--- config.mk ---
export PLATFORM = ihp-sg13g2
export DESIGN_NAME = axi_wr_burst_gen
export DESIGN_NICKNAME = d
export VERILOG_FILES = /design/src/rtl/axi_wr_burst_gen.sv
export SDC_FILE = /design/constraint.sdc
export NUM_CORES = 1
export LEC_CHECK = 0
export BUFFER_PORTS_ARGS = -buffer_cell sg13g2_buf_1
export CORE_AREA = 20 20 289 292
export DETAILED_ROUTE_END_ITERATION = 8
export DIE_AREA = 0 0 309 312
export PLACE_DENSITY = 0.78
export SYNTH_ARGS = -nofsm -noshare
export SYNTH_HDL_FRONTEND = slang
export SYNTH_SLANG_ARGS = --single-unit
export TNS_END_PERCENT = 30
--- constraint.sdc ---
create_clock -name clk -period 5.9 [get_ports clk]
set_clock_uncertainty 0.05 [all_clocks]
set_input_delay 1.18 -clock clk [delete_from_list [all_inputs] [get_ports clk]]
set_output_delay 1.18 -clock clk [all_outputs]
set_load 0.02 [all_outputs]
--- src/rtl/axi_wr_burst_gen.sv ---
// AXI3 write-burst generator: queued commands drive AW/W with a seed+beat data pattern and are retired by in-order B responses.
// Optional response checking is enabled by defining AXI_WR_BURST_GEN_CHECK_EN.
module axi_wr_burst_gen #(
  parameter int DATA_WIDTH = 128,
  parameter int ADDR_WIDTH = 32,
  parameter int ID_WIDTH   = 4,
  parameter int LEN_WIDTH  = 4,
  parameter int DEPTH      = 4
) (
  input  logic                    clk,
  input  logic                    rst,
  input  logic                    cmd_valid,
  output logic                    cmd_ready,
  input  logic [ADDR_WIDTH-1:0]   cmd_addr,
  input  logic [LEN_WIDTH-1:0]    cmd_len,
  input  logic [31:0]             cmd_seed,
  output logic [ID_WIDTH-1:0]     awid,
  output logic [ADDR_WIDTH-1:0]   awaddr,
  output logic [LEN_WIDTH-1:0]    awlen,
  output logic [2:0]              awsize,
  output logic [1:0]              awburst,
  output logic                    awvalid,
  input  logic                    awready,
  output logic [ID_WIDTH-1:0]     wid,
  output logic [DATA_WIDTH-1:0]   wdata,
  output logic [DATA_WIDTH/8-1:0] wstrb,
  output logic                    wlast,
  output logic                    wvalid,
  input  logic                    wready,
  input  logic [ID_WIDTH-1:0]     bid,
  input  logic [1:0]              bresp,
  input  logic                    bvalid,
  output logic                    bready,
  output logic                    busy,
  output logic [31:0]             done_cnt,
  output logic [15:0]             err_cnt
);

  localparam int IW    = $clog2(DEPTH);
  localparam int PW    = IW + 1;
  localparam int LANES = DATA_WIDTH / 32;

  typedef enum logic {AW_IDLE, AW_SEND} aw_state_t;
  typedef enum logic {W_IDLE, W_BEAT} w_state_t;

  logic [ADDR_WIDTH-1:0] r_buf_addr [DEPTH];
  logic [LEN_WIDTH-1:0]  r_buf_len  [DEPTH];
  logic [31:0]           r_buf_seed [DEPTH];
  logic [ID_WIDTH-1:0]   r_buf_id   [DEPTH];

  logic [PW-1:0]         r_wr_ptr, r_aw_ptr, r_w_ptr, r_b_ptr;
  logic [ID_WIDTH-1:0]   r_id_cnt;
  logic [31:0]           r_done_cnt;

  aw_state_t             r_aw_state, w_aw_state_nx;
  logic [ID_WIDTH-1:0]   r_awid;
  logic [ADDR_WIDTH-1:0] r_awaddr;
  logic [LEN_WIDTH-1:0]  r_awlen;

  w_state_t              r_w_state, w_w_state_nx;
  logic [ID_WIDTH-1:0]   r_wid;
  logic [31:0]           r_wword;
  logic [LEN_WIDTH-1:0]  r_wbeat, r_wlen;
  logic                  r_wlast;

  logic                  w_full, w_accept, w_aw_hs, w_aw_avail, w_aw_bypass, w_aw_load;
  logic                  w_w_hs, w_w_fin, w_w_avail, w_w_bypass, w_w_load;
  logic                  w_b_hs, w_b_inflight, w_retire;
  logic [PW-1:0]         w_wr_ptr_nx, w_aw_ptr_nx, w_w_ptr_nx, w_occ;
  logic [IW-1:0]         w_aw_idx, w_w_idx;

  assign w_occ       = r_wr_ptr - r_b_ptr;
  assign w_full      = (r_wr_ptr[PW-1] != r_b_ptr[PW-1]) && (r_wr_ptr[IW-1:0] == r_b_ptr[IW-1:0]);
  assign cmd_ready   = !rst && !w_full;
  assign w_accept    = cmd_valid && cmd_ready;
  assign w_wr_ptr_nx = r_wr_ptr + PW'(w_accept);
  assign busy        = (w_occ != '0);
  assign bready      = !rst;

  // An entry accepted this edge is forwarded straight into an idle channel register.
  assign w_aw_hs     = (r_aw_state == AW_SEND) && awready;
  assign w_aw_ptr_nx = r_aw_ptr + PW'(w_aw_hs);
  assign w_aw_idx    = w_aw_ptr_nx[IW-1:0];
  assign w_aw_avail  = (w_aw_ptr_nx != w_wr_ptr_nx);
  assign w_aw_bypass = w_accept && (w_aw_ptr_nx == r_wr_ptr);
  assign w_aw_load   = ((r_aw_state == AW_IDLE) || w_aw_hs) && w_aw_avail;

  assign w_w_hs      = (r_w_state == W_BEAT) && wready;
  assign w_w_fin     = w_w_hs && r_wlast;
  assign w_w_ptr_nx  = r_w_ptr + PW'(w_w_fin);
  assign w_w_idx     = w_w_ptr_nx[IW-1:0];
  assign w_w_avail   = (w_w_ptr_nx != w_wr_ptr_nx);
  assign w_w_bypass  = w_accept && (w_w_ptr_nx == r_wr_ptr);
  assign w_w_load    = ((r_w_state == W_IDLE) || w_w_fin) && w_w_avail;

  assign w_b_hs       = bvalid && bready;
  assign w_b_inflight = (r_aw_ptr != r_b_ptr);
  assign w_retire     = w_b_hs && w_b_inflight;

  always_comb begin
    w_aw_state_nx = r_aw_state;
    if ((r_aw_state == AW_IDLE) || w_aw_hs)
      w_aw_state_nx = w_aw_avail ? AW_SEND : AW_IDLE;
  end

  always_comb begin
    w_w_state_nx = r_w_state;
    if ((r_w_state == W_IDLE) || w_w_fin)
      w_w_state_nx = w_w_avail ? W_BEAT : W_IDLE;
  end

  always_ff @(posedge clk) begin
    if (w_accept) begin
      r_buf_addr[r_wr_ptr[IW-1:0]] <= cmd_addr;
      r_buf_len[r_wr_ptr[IW-1:0]]  <= cmd_len;
      r_buf_seed[r_wr_ptr[IW-1:0]] <= cmd_seed;
      r_buf_id[r_wr_ptr[IW-1:0]]   <= r_id_cnt;
    end
  end

  always_ff @(posedge clk or posedge rst) begin
    if (rst) begin
      r_wr_ptr   <= '0;
      r_aw_ptr   <= '0;
      r_w_ptr    <= '0;
      r_b_ptr    <= '0;
      r_id_cnt   <= '0;
      r_done_cnt <= '0;
      r_aw_state <= AW_IDLE;
      r_awid     <= '0;
      r_awaddr   <= '0;
      r_awlen    <= '0;
      r_w_state  <= W_IDLE;
      r_wid      <= '0;
      r_wword    <= '0;
      r_wbeat    <= '0;
      r_wlen     <= '0;
      r_wlast    <= 1'b0;
    end else begin
      r_wr_ptr   <= w_wr_ptr_nx;
      r_aw_ptr   <= w_aw_ptr_nx;
      r_w_ptr    <= w_w_ptr_nx;
      r_aw_state <= w_aw_state_nx;
      r_w_state  <= w_w_state_nx;
      if (w_accept) r_id_cnt <= r_id_cnt + 1'b1;
      if (w_retire) begin
        r_b_ptr    <= r_b_ptr + 1'b1;
        r_done_cnt <= r_done_cnt + 32'd1;
      end
      if (w_aw_load) begin
        r_awid   <= w_aw_bypass ? r_id_cnt : r_buf_id[w_aw_idx];
        r_awaddr <= w_aw_bypass ? cmd_addr : r_buf_addr[w_aw_idx];
        r_awlen  <= w_aw_bypass ? cmd_len  : r_buf_len[w_aw_idx];
      end
      if (w_w_load) begin
        r_wid   <= w_w_bypass ? r_id_cnt : r_buf_id[w_w_idx];
        r_wword <= w_w_bypass ? cmd_seed : r_buf_seed[w_w_idx];
        r_wlen  <= w_w_bypass ? cmd_len  : r_buf_len[w_w_idx];
        r_wbeat <= '0;
        r_wlast <= ((w_w_bypass ? cmd_len : r_buf_len[w_w_idx]) == '0);
      end else if (w_w_hs) begin
        if (r_wlast) begin
          r_wlast <= 1'b0;
        end else begin
          r_wword <= r_wword + 32'd1;
          r_wbeat <= LEN_WIDTH'(r_wbeat + 1'b1);
          r_wlast <= (LEN_WIDTH'(r_wbeat + 1'b1) == r_wlen);
        end
      end
    end
  end

  assign awid     = r_awid;
  assign awaddr   = r_awaddr;
  assign awlen    = r_awlen;
  assign awsize   = 3'($clog2(DATA_WIDTH/8));
  assign awburst  = 2'b01;
  assign awvalid  = (r_aw_state == AW_SEND);
  assign wid      = r_wid;
  assign wdata    = {LANES{r_wword}};
  assign wstrb    = '1;
  assign wlast    = r_wlast;
  assign wvalid   = (r_w_state == W_BEAT);
  assign done_cnt = r_done_cnt;

`ifdef AXI_WR_BURST_GEN_CHECK_EN
  function automatic logic [15:0] sat_inc(input logic [15:0] v);
    return (v == 16'hFFFF) ? v : v + 16'd1;
  endfunction

  logic [15:0] r_err_cnt;
  logic        w_b_err;

  assign w_b_err = w_b_hs && (!w_b_inflight || (bresp != 2'b00) || (bid != r_buf_id[r_b_ptr[IW-1:0]]));

  always_ff @(posedge clk or posedge rst) begin
    if (rst)          r_err_cnt <= '0;
    else if (w_b_err) r_err_cnt <= sat_inc(r_err_cnt);
  end

  assign err_cnt = r_err_cnt;
`else
  logic w_unused_b;
  assign w_unused_b = ^{bid, bresp};
  assign err_cnt    = '0;
`endif

endmodule

==> results.yml, run 1 <==
status:
  outcome: "finished, final reports clean"
route:
  wl_per_cell_um: 33.2
  drtAntennaViolNets: 0
  metal2_length_um: 39300
  dr_wl_metal3_um: 32400
  drc_errors: 0
  wl_um: 73300
  drtPass1Iterations: 4
  dr_wl_metal4_um: 1560
  dr.first_iter.drc_count: 743
  vias_per_cell: 6.18
  vias: 13631
placement:
  port_buffers: 283
  hpwl_um: 55700
  place.gp.congestion: 0.489
worst_setup_path:
  r2r_start: "wlast"
  cp_slowest_stage_delay_ns: 0.49
  crit_start: "wready"
  cp_cell_sequence: "buf_1, nand4_1, xnor2_1, inv_8, buf_1, a221oi_1, or2_1, a221oi_1, buf_1, and2_2, buf_1, buf_1, mux2_1, a22oi_1"
  cp_num_buf_inv: 6
  crit_type: "in -> reg"
  critPathCapture: "r_wword[30]"
  cp.depth: 14
  ff2ff_setup_slack_ns: 2.63
  crit_family: "buffers and inverters"
  r2r-end: "r_wword[30]"
  cp-start-kind: "primary input"
  end_kind: "register"
  critPathMaxFanout: 8
  critPathMostFrequentCell: "buf_1"
  required_ns: 6.06
  reg2reg_depth: 13
  worstPathArrival_ns: 4.14
  cpMaxStageDelayCell: "xnor2_1"
clock_tree:
  root_buffer: "buf_8"
  clock_path_buffers: 3
  htreeDepth: 3
  numCtsBuffers: 62
  path_clk_slew_ns: 0.03
  postCtsSetupRepairBufs: 0
  cts_resized: 0
  clock-sinks: 423
  cts_tree: "done"
  clk_latency_ns: 0.35
  cts_hold_buf: 0
final_layout:
  layout-drive-gt1-share_pct: 3.76
  mostFrequentLayoutCells: "mux2_1 (436), buf_1 (424), dfrbpq_1 (423), tiehi (306), mux4_1 (80)"
  layout_commonest_cell: "mux2_1"
  antenna_cells: 0
  area_delta_synth_final_pct: 12.9
  final_nets: 2285
timing:
  fin_setup_tns_ns: 0
  rsz0062_at_grt: "false"
  tightest_slew_ns: 1.17
  drv_slew: 0
  setup_viol: 0
  slew_headroom_pct: 53.2
  finalCritPeriodShare_pct: 67.5
  finalHoldViolCount: 0
  period_needed_ns: 3.98
  drv_fanout: 0
  timing.fmax_mhz: 251
floorplan:
  die_area_um2: 96400
  nWellTaps: 0
  coreArea_um2: 72100
  io_pins: 327
  std_cell_rows: 71
  die_x_um: 309
  start_util_pct: 54.6
  die_y_um: 312
global_routing:
  grt.total_usage_pct: 9.69
  grt_pass1_vias: 14679
  antenna_found_initial: 0
  grt_max_degree: 9
  grt-ovfl-total: 0
  grt_pass1_wl_um: 111000
power:
  p_per_area_nw_per_um2: 294
  p_leak_nw: 2030
  intPower_mw: 9.65
  p_switching_mw: 3.41
  power_frac_clock_pct: 17.6
  combinationalPowerShare_pct: 33.9
  vdd_drop_max_mv: 4.32
  finalPower_mw: 13.1
  seqPwrFrac_pct: 48.5
  swShare_pct: 26.1
synthesis:
  synthCells: 1740
  ys_types: 42
  synthFlopType: "dfrbpq_1"
  syn_avg_cell_area_um2: 22.6
  ys_ff_latch: 423
  syn-cell-area_um2: 39400
  yosysWarnings: 1
  ys_seq_area_share_pct: 52.6
worst_hold_path:
  hp-class: "reg -> reg"
run:
  max_cap_violations: 0
[layer usage]
| layer | vias to the layer above | GRT usage, % | part of all wire (%) |
|---|---|---|---|
| Metal5 | - | 0 | 0 |
| Metal4 | 0 | 0.00437 | 2.1 |
| Metal3 | 238 | 15.4 | 44 |
| Metal2 | 6380 | 24.2 | 54 |
| Metal1 | 7013 | - | - |
[cells in the mapped netlist (4+ instances only)]
library cell | number | area share, %
xor2_1 | 22 | 0.81
o21ai_1 | 61 | 1.4
nand2b_1 | 6 | 0.14
nand2_1 | 33 | 0.61
nand4_1 | 18 | 0.50
buf_8 | 12 | 0.72
buf_2 | 59 | 1.4
mux2_1 | 436 | 20
nor2_1 | 36 | 0.66
mux4_1 | 80 | 7.7
or2_1 | 8 | 0.18
a22oi_1 | 28 | 0.77
a21oi_2 | 5 | 0.18
inv_1 | 43 | 0.59
a21oi_1 | 21 | 0.48
nand3_1 | 25 | 0.58
and3_1 | 7 | 0.23
nor2b_1 | 4 | 0.092
buf_4 | 21 | 0.77
nor3_1 | 10 | 0.23
dfrbpq_1 | 423 | 53
a21o_1 | 29 | 0.93
nor4_1 | 10 | 0.28
buf_1 | 251 | 4.6
and4_1 | 12 | 0.44
a221oi_1 | 6 | 0.22
xnor2_1 | 43 | 1.6
and2_1 | 9 | 0.21
[worst reg2reg max path, stage delays in order (launching register included)]
cell and delay, ns:
dfrbpq_1 0.24, nand4_1 0.36, xnor2_1 0.49, inv_8 0.05, buf_1 0.24, a221oi_1 0.10
or2_1 0.13, a221oi_1 0.26, buf_1 0.27, and2_2 0.25, buf_1 0.17, buf_1 0.22
mux2_1 0.21, a22oi_1 0.09
[metrics by stage]
step / area, µm² / worst slack [ns] / cells / util, % / hold WS, ns
2_1_floorplan: 41700 / 0.825 / 2063 / - / 0.232
3_3_place_gp: 41700 / 1.64 / 2141 / 57.9 / 0.219
3_5_place_dp: 41700 / 1.58 / 2141 / 57.9 / 0.223
4_1_cts: 44500 / 1.96 / 2207 / 61.7 / 0.230
5_1_grt: 44500 / 1.71 / 2207 / 61.7 / 0.241
6_report: 44500 / 1.92 / 2207 / 61.7 / 0.230
[power by group through the flow]
| stage | Combinational, mW | Clock, mW | Sequential, mW |
|---|---|---|---|
| after detailed placement | 4.43 | 0 | 6.37 |
| after global routing | 4.76 | 2.41 | 6.46 |
| after floorplan | 3.54 | 0 | 6.28 |
| final | 4.43 | 2.30 | 6.34 |
| after global placement | 4.35 | 0 | 6.31 |
| after CTS | 4.47 | 2.32 | 6.35 |
[sequential cells by signal (all words and copies together), names as in the netlist, 16 cells and up]
name and count:
r_buf_seed 128, done_cnt 32, r_wword 32, r_buf_id 16, r_buf_addr 128, r_buf_len 16
awaddr 32
[cell families (layout without fill, tap and decap cells)]
logic type	count (synthesis)	count (layout)	share of synthesized area (%)
mux	516	516	27.8
compound gates	150	150	4.00
other cells	2	325	0.0368
simple gates	192	192	4.65
xor+xnor	65	65	2.39
buf+inv	392	536	8.51
flops	423	423	52.6
[worst min-delay path by stage]
stage | start | endpoint | slack [ns] | cells after the start
2_1_floorplan | r_w_ptr[2] | r_w_ptr[2] | 0.23 | 1
3_3_place_gp | done_cnt[31] | done_cnt[31] | 0.22 | 1
3_5_place_dp | done_cnt[31] | done_cnt[31] | 0.22 | 1
4_1_cts | done_cnt[31] | done_cnt[31] | 0.23 | 1
5_1_grt | done_cnt[31] | done_cnt[31] | 0.24 | 1
6_report | done_cnt[31] | done_cnt[31] | 0.23 | 1
[layout make-up]
| class | instances | area (µm²) |
|---|---|---|
| Tie cell | 325 | 2360 |
| Clock buffer | 65 | 2750 |
| Fill cell | 3404 | 27600 |
| Clock inverter | 1 | 5.44 |
| Inverter | 46 | 274 |
| Multi-Input combinational cell | 923 | 15300 |
| Timing Repair Buffer | 424 | 3080 |
| Sequential cell | 423 | 20700 |
No activity file was read; power rests on OpenSTA's default activity.
==> inputs of run 2 (changes only) <==
--- a/config.mk
+++ b/config.mk
@@ -6,9 +6,9 @@
 export NUM_CORES = 1
 export LEC_CHECK = 0
 export BUFFER_PORTS_ARGS = -buffer_cell sg13g2_buf_1
-export CORE_AREA = 20 20 289 292
+export CORE_AREA = 20 20 297 300
 export DETAILED_ROUTE_END_ITERATION = 8
-export DIE_AREA = 0 0 309 312
+export DIE_AREA = 0 0 317 320
 export PLACE_DENSITY = 0.78
 export SYNTH_ARGS = -nofsm -noshare
 export SYNTH_HDL_FRONTEND = slang
==> constraint.sdc (replaced) <==
create_clock -name clk -period 3.45 [get_ports clk]
set_clock_uncertainty 0.05 [all_clocks]
set_input_delay 0.69 -clock clk [delete_from_list [all_inputs] [get_ports clk]]
set_output_delay 0.69 -clock clk [all_outputs]
set_load 0.02 [all_outputs]
==> run 2 against run 1 <==
Compared with the run above:
- clock-buffer cell count stayed put
- via count is 0.96% higher
- global-route usage is 0.35 points lower
- critical endpoint is now r_wword[18]
- sequential share of layout area is 0.34 points lower
- combinational power is 70% higher
- highest routed layer unchanged
- hold slack better by 0.0078 ns
==> results.yml, run 2 (synthesized netlist as in run 1, its figures left out) <==
worst_hold_path:
  hp-class: "reg -> reg"
worst_setup_path:
  required_ns: 3.61
  critPathMaxFanout: 7
  end_kind: "register"
  cp-start-kind: "primary input"
  crit_type: "in -> reg"
  worstPathArrival_ns: 3.06
power:
  combinationalPowerShare_pct: 33.7
  intPower_mw: 16.5
  power_frac_clock_pct: 17.6
  p_per_area_nw_per_um2: 499
  p_leak_nw: 2280
  vdd_drop_max_mv: 7.42
  seqPwrFrac_pct: 48.7
  swShare_pct: 26.0
  p_switching_mw: 5.82
  finalPower_mw: 22.4
clock_tree:
  path_clk_slew_ns: 0.03
  clk_latency_ns: 0.35
  clock_path_buffers: 3
  cts_hold_buf: 0
  cts_tree: "done"
  root_buffer: "buf_8"
  postCtsSetupRepairBufs: 0
  htreeDepth: 3
  clock-sinks: 423
  cts_resized: 0
  numCtsBuffers: 62
route:
  wl_per_cell_um: 33.3
  vias: 13762
  wl_um: 74400
  dr.first_iter.drc_count: 724
  drtPass1Iterations: 4
  vias_per_cell: 6.16
  drtAntennaViolNets: 0
  drc_errors: 0
global_routing:
  grt.total_usage_pct: 9.35
  grt_pass1_wl_um: 112000
  grt-ovfl-total: 0
  grt_max_degree: 9
  antenna_found_initial: 0
  grt_pass1_vias: 14714
final_layout:
  layout_commonest_cell: "mux2_1"
  stdcell_count: 2233
  multiInputGateArea_um2: 15300
  register_area_um2: 20700
  final_nets: 2311
  mostFrequentLayoutCells: "mux2_1 (436), dfrbpq_1 (423), buf_1 (420), tiehi (306), mux4_1 (80)"
  fin_util_pct: 58.8
  antenna_cells: 0
  area_delta_synth_final_pct: 13.8
  layout-drive-gt1-share_pct: 5.11
  fillers: 3706
  final_area_um2: 44800
timing:
  slew_headroom_pct: 77.3
  drv_fanout: 0
  finalHoldViolCount: 0
  period_needed_ns: 2.90
  timing.fmax_mhz: 345
  setup_viol: 0
  tightest_slew_ns: 0.570
  holdWs_ns: 0.238
  drv_slew: 0
  rsz0062_at_grt: "false"
  finalCritPeriodShare_pct: 84.0
  fin_setup_tns_ns: 0
  setup_ws_ns: 0.552
status:
  outcome: "finished, final reports clean"
placement:
  dp.cells: 2167
  place.gp.congestion: 0.558
  dpl_cell_area_um2: 42100
  port_buffers: 283
  hpwl_um: 57400
  pre_cts_slack_ns: 0.211
floorplan:
  die_x_um: 317
  die_y_um: 320
  std_cell_rows: 73
  start_util_pct: 51.6
  coreArea_um2: 76300
  die_area_um2: 101000
  io_pins: 327
  nWellTaps: 0
run:
  max_cap_violations: 0
-- run 2: changes by cell type in the layout (fill, tap and decap cells not counted), sizes merged --
cell	before	now
buf	489	515
-- run 2: final timing paths --
kind                              startpoint           end  slack [ns]  cells after the start
worst max-delay path                  wready   r_wword[18]        0.55                     12
worst min-delay path            done_cnt[23]  done_cnt[23]        0.24                      1
worst max register to register   r_wr_ptr[1]   r_wword[25]        0.75                     10
worst min register to register  done_cnt[23]  done_cnt[23]        0.24                      1
max in group asynchronous                rst    r_wword[6]        1.50                      7
min in group asynchronous                rst  done_cnt[15]        0.60                      2
-- run 2: final cells by class --
cell class | instances | area share [%]
Clock buffer | 65 | 6.14
Clock inverter | 1 | 0.0121
Inverter | 46 | 0.615
Multi-Input combinational cell | 923 | 34.2
Sequential cell | 423 | 46.2
Tie cell | 325 | 5.26
Timing Repair Buffer | 450 | 7.59
-- run 2: worst max-delay path: stages --
cell and delay [ns]:
buf_1 0.12, nand4_1 0.17, xnor2_1 0.32, buf_1 0.27, xnor2_1 0.10, nor2_1 0.28, nand2_1 0.37, buf_1 0.26
buf_1 0.17, mux2_1 0.15, a21oi_1 0.09, o21ai_1 0.07
-- run 2: layer usage --
layer	up-vias	GRT usage, %	routed length, µm
Metal1	7071	-	-
Metal2	6440	23.5	40100
Metal3	251	14.8	32700
Metal4	0	0.0462	1580
Metal5	-	0	0
-- run 2: power by group through the flow --
stage | combinational [mW] | sequential (mW) | clock (mW)
floorplan | 6.05 | 10.7 | 0
global placement | 7.37 | 10.8 | 0
detailed placement | 7.53 | 11.0 | 0
CTS | 7.59 | 10.9 | 3.96
global route | 8.08 | 11.1 | 4.13
finish | 7.55 | 10.9 | 3.93
